**src/rtl/register_n.sv**
```systemverilog
// N-bit latch-every-cycle storage register with synchronous active-low clear.
// out is driven straight from the flops; there is no load enable and no hold mode.
module register_n #(
    parameter int             N           = 8,
    parameter logic [N-1:0]   RESET_VALUE = '0
) (
    output logic [N-1:0] out,
    input  logic [N-1:0] in,
    input  logic         clock,
    input  logic         reset
);

    if (N < 1) begin : g_width_check
        $fatal(1, "register_n: N must be at least 1");
    end

    logic [N-1:0] out_q;

    // Reset wins over data; in is ignored entirely while reset is low.
    always_ff @(posedge clock) begin
        if (!reset) begin
            out_q <= RESET_VALUE;
        end else begin
            out_q <= in;
        end
    end

    assign out = out_q;

    a_reset_loads: assert property (@(posedge clock) !reset |=> out == RESET_VALUE);
    a_data_loads:  assert property (@(posedge clock) reset |=> out == $past(in));

endmodule : register_n

```
**config.mk**
```make
export PLATFORM = ihp-sg13g2
export DESIGN_NAME = register_n
export DESIGN_NICKNAME = d
export VERILOG_FILES = /design/src/rtl/register_n.sv
export SDC_FILE = /design/constraint.sdc
export NUM_CORES = 1
export LEC_CHECK = 0
export ABC_CLOCK_PERIOD_IN_PS = 800
export BUFFER_PORTS_ARGS = -buffer_cell sg13g2_buf_2
export CAP_MARGIN = 15
export CORE_AREA = 20 20 83 86
export DETAILED_ROUTE_END_ITERATION = 6
export DIE_AREA = 0 0 103 106
export GPL_ROUTABILITY_DRIVEN = 0
export PLACE_DENSITY = 0.36
export SYNTH_ARGS = -nofsm -noshare
export SYNTH_HDL_FRONTEND = slang
export SYNTH_SLANG_ARGS = --single-unit
export TNS_END_PERCENT = 20
```
**constraint.sdc**
```tcl
create_clock -name clock -period 0.8 [get_ports clock]
set_input_delay 0.2 -clock clock [delete_from_list [all_inputs] [get_ports clock]]
set_output_delay 0.2 -clock clock [all_outputs]
set_load 0.005 [all_outputs]
```
==> results.md <==
Critical path:
- The critical path goes through buf_2.
- For this run, the slowest stage of the critical path takes between 150 and 200 ps.
- The number of buffers and inverters on the critical path is 1.
- By startpoint and endpoint, the worst setup path is classified as register to primary output.
- In this run the number of cells on the critical path is 1.
- The worst setup path is launched from a register.
- The worst setup path is captured at a primary output.
- The data required time of the worst path is 600 ps.
- Data arrives at the worst endpoint at 400 ps.
- The critical-path cell with the highest stage delay is dfrbpq_1.
- Along the worst path, the maximum fanout reaches 1.
- The gate family responsible for the most delay along the worst path is flip-flops.

STA:
- The max-fanout violation count is 0.
- The pin slew with the least headroom to its limit is 68.72 ps.
- Setup repair after global routing left no endpoint under its margin.
- The final max-slew violation count came to 0.
- The final period utilization is 74.98%.
- The final total negative setup slack is 0 ps.
- Measured against its own limit, the worst slew margin works out to 97.26%.
- Counting I/O delays and the setup requirement, the final critical path takes about 600 ps.
- The number of endpoints with negative hold slack in the final report is 0.
- Setup violations remaining at the end of the flow were counted as 0.
- Derived from the worst setup path, the maximum achievable clock frequency is roughly 1.7 GHz.

Floorplan:
- The total area inside the core boundary comes to 3774 µm².
- 18 I/O pins were placed.
- For this configuration, the core starts out at a cell density of approximately an eighth.
- The number of well-tap cells placed is 0.
- The full die area is 10920 µm².
- The floorplan step set the die height to approximately 110 µm.
- The number of rows in the core area is 16.
- Measured along the x axis, the die boundary spans approximately 100 µm.

Final layout:
- The final layout net count is 56.
- The area of the multi-input gates is slightly above 70 µm².
- The number of non-filler instances in the completed layout is 44.
- The fraction of layout instances using a drive strength above 1 is 45.45%.
- The final antenna diode count is 0.
- After filler insertion, the fill cell instance count of the layout stands at roughly 290.
- The number of flip-flops under the largest register name is 8.
- The area growth from synthesis to layout is 49.23%.
- The sequential cells in the finished layout cover a total of around 400 µm².

Clock tree:
- The CTS tree is built.
- CTS placed an instance of buf_2 at the clock tree root.
- In this run, CTS created clock tree buffers numbering 3.
- Clock-pin slew was measured on the worst setup and hold paths at 40 ps.
- The number of post-CTS setup repair buffers is 0.
- In this run, post-CTS hold repair placed 0 buffers.
- For this design, the sink count on the clock tree is 8.
- The buffer depth of the longest clock path is 2.
- The post-CTS resize count is 0.
- In this run the number of H-tree levels came out at 1.

Logic synthesis:
- The biggest area contributor in the post-synthesis netlist is dfrbpq_1.
- After synthesis the cells add up to 471.7 µm².
- The number of different library cells used by synthesis comes to 3.
- The sequential area share after synthesis is 83.08%.
- The mean post-synth cell area is 27.75 µm².
- The register bit total from synthesis is 8.
- The gate count of the mapped netlist is 17.
- Yosys attributes the largest share of cell area to dfrbpq_1, and2_1, tiehi.
- The fraction of synthesized cell area taken by the top area cell type is between 80% and 90%.
- The Yosys warning count is 1.

Global route:
- Summed over all layers, the global routing overflow is 0.
- The number of antenna violations at the first check in global routing is 0.
- The global-route wire length before repair is 1.483 mm.
- The number of global-route vias before repair is slightly below 200.
- The pin count of the biggest net entering global routing is 9.
- The global router's overall resource usage is 1.561%.

Route:
- Once detail routing completed, the nets flagged for antenna violations numbered 0.
- The DRC marker count from the first detailed-route iteration is 7.
- The first detailed-routing pass took 2 iterations.
- Dividing the detail-routed wire length by the instance count gives ~24 µm.
- The DRC violations left is 0.
- The overall routed net length is 1.039 mm.
- The detail-routed via count per cell is 3.773.
- The vias after detailed routing is 166.

Power:
- The worst-case IR drop observed on VDD is between 0.003 and 0.004 V.
- The total power divided by cell area is 1075 nW/µm².
- The leakage power of the design is roughly 190 nW.

Placement:
- The number of port buffers is 17.
- Once placement completed, the tool counted placed cells totaling 41.

Hold path:
- Along the worst hold path, the cell count comes to 2.
- The path class of the lowest-slack min-delay path is input port to register.

Outcome:
- The run finished with clean final reports.

Flow run:
- The reported max-cap violation count is 0.
==> routing by layer <==
layer   GRT usage (%)  vias up  routed length (µm)
Metal1              -      104                   -
Metal2          2.897       62                 405
Metal3          3.259        0                 634
Metal4              0        0                   0
Metal5              0        -                   0
==> final timing paths <==
path | slack (ps) | startpoint | to
worst max-delay path | 200 | out[7]$_SDFF_PN0_ | out[7]
worst min-delay path | 200 | in[6] | out[6]$_SDFF_PN0_
==> kinds of logic (layout without fill, tap and decap cells) <==
group                  count (synthesis)  after routing  synth area share (%)
other                                  1              8                 1.538
flip-flops                             8              8                 83.08
AND/OR/NAND/NOR                        8              8                 15.38
buffers and inverters                  0             20                     0
==> cells in the final DEF (no fill, tap or decap) <==
| cell type | instances |
|---|---|
| buf_2 | 20 |
| and2_1 | 8 |
| dfrbpq_1 | 8 |
| tiehi | 8 |
==> cell usage after synthesis (all sizes together) <==
cell	count
dfrbpq	8
and2	8
tiehi	1
==> metrics by stage <==
stage	utilization (%)	hold WS [ps]	setup WS, ps	cell area, µm²	total power, mW
CTS	18.65	189.8	181.5	704.0	0.7669
floorplan	-	286.5	419.6	522.5	0.5798
detailed placement	17.93	352.9	282.8	676.8	0.6143
global route	18.65	184.7	155.1	704.0	0.7854
global placement	17.93	355.3	291.0	676.8	0.6147
finish	18.65	196.4	200.2	704.0	0.7568
==> report_power, final <==
part	switching (mW)	internal, mW
Combinational	0.0178	0.0271
Clock	0.0769	0.0739
Sequential	0.00250	0.558
Total	0.0972	0.659
==> layout make-up <==
| class | instances | share of cell area [%] |
|---|---|---|
| clock buffer | 3 | 3.866 |
| sequential | 8 | 55.67 |
| timing repair buffer | 17 | 21.91 |
| tie | 8 | 8.247 |
| multi-input combinational | 8 | 10.31 |
No activity file was read; power rests on OpenSTA's default activity.
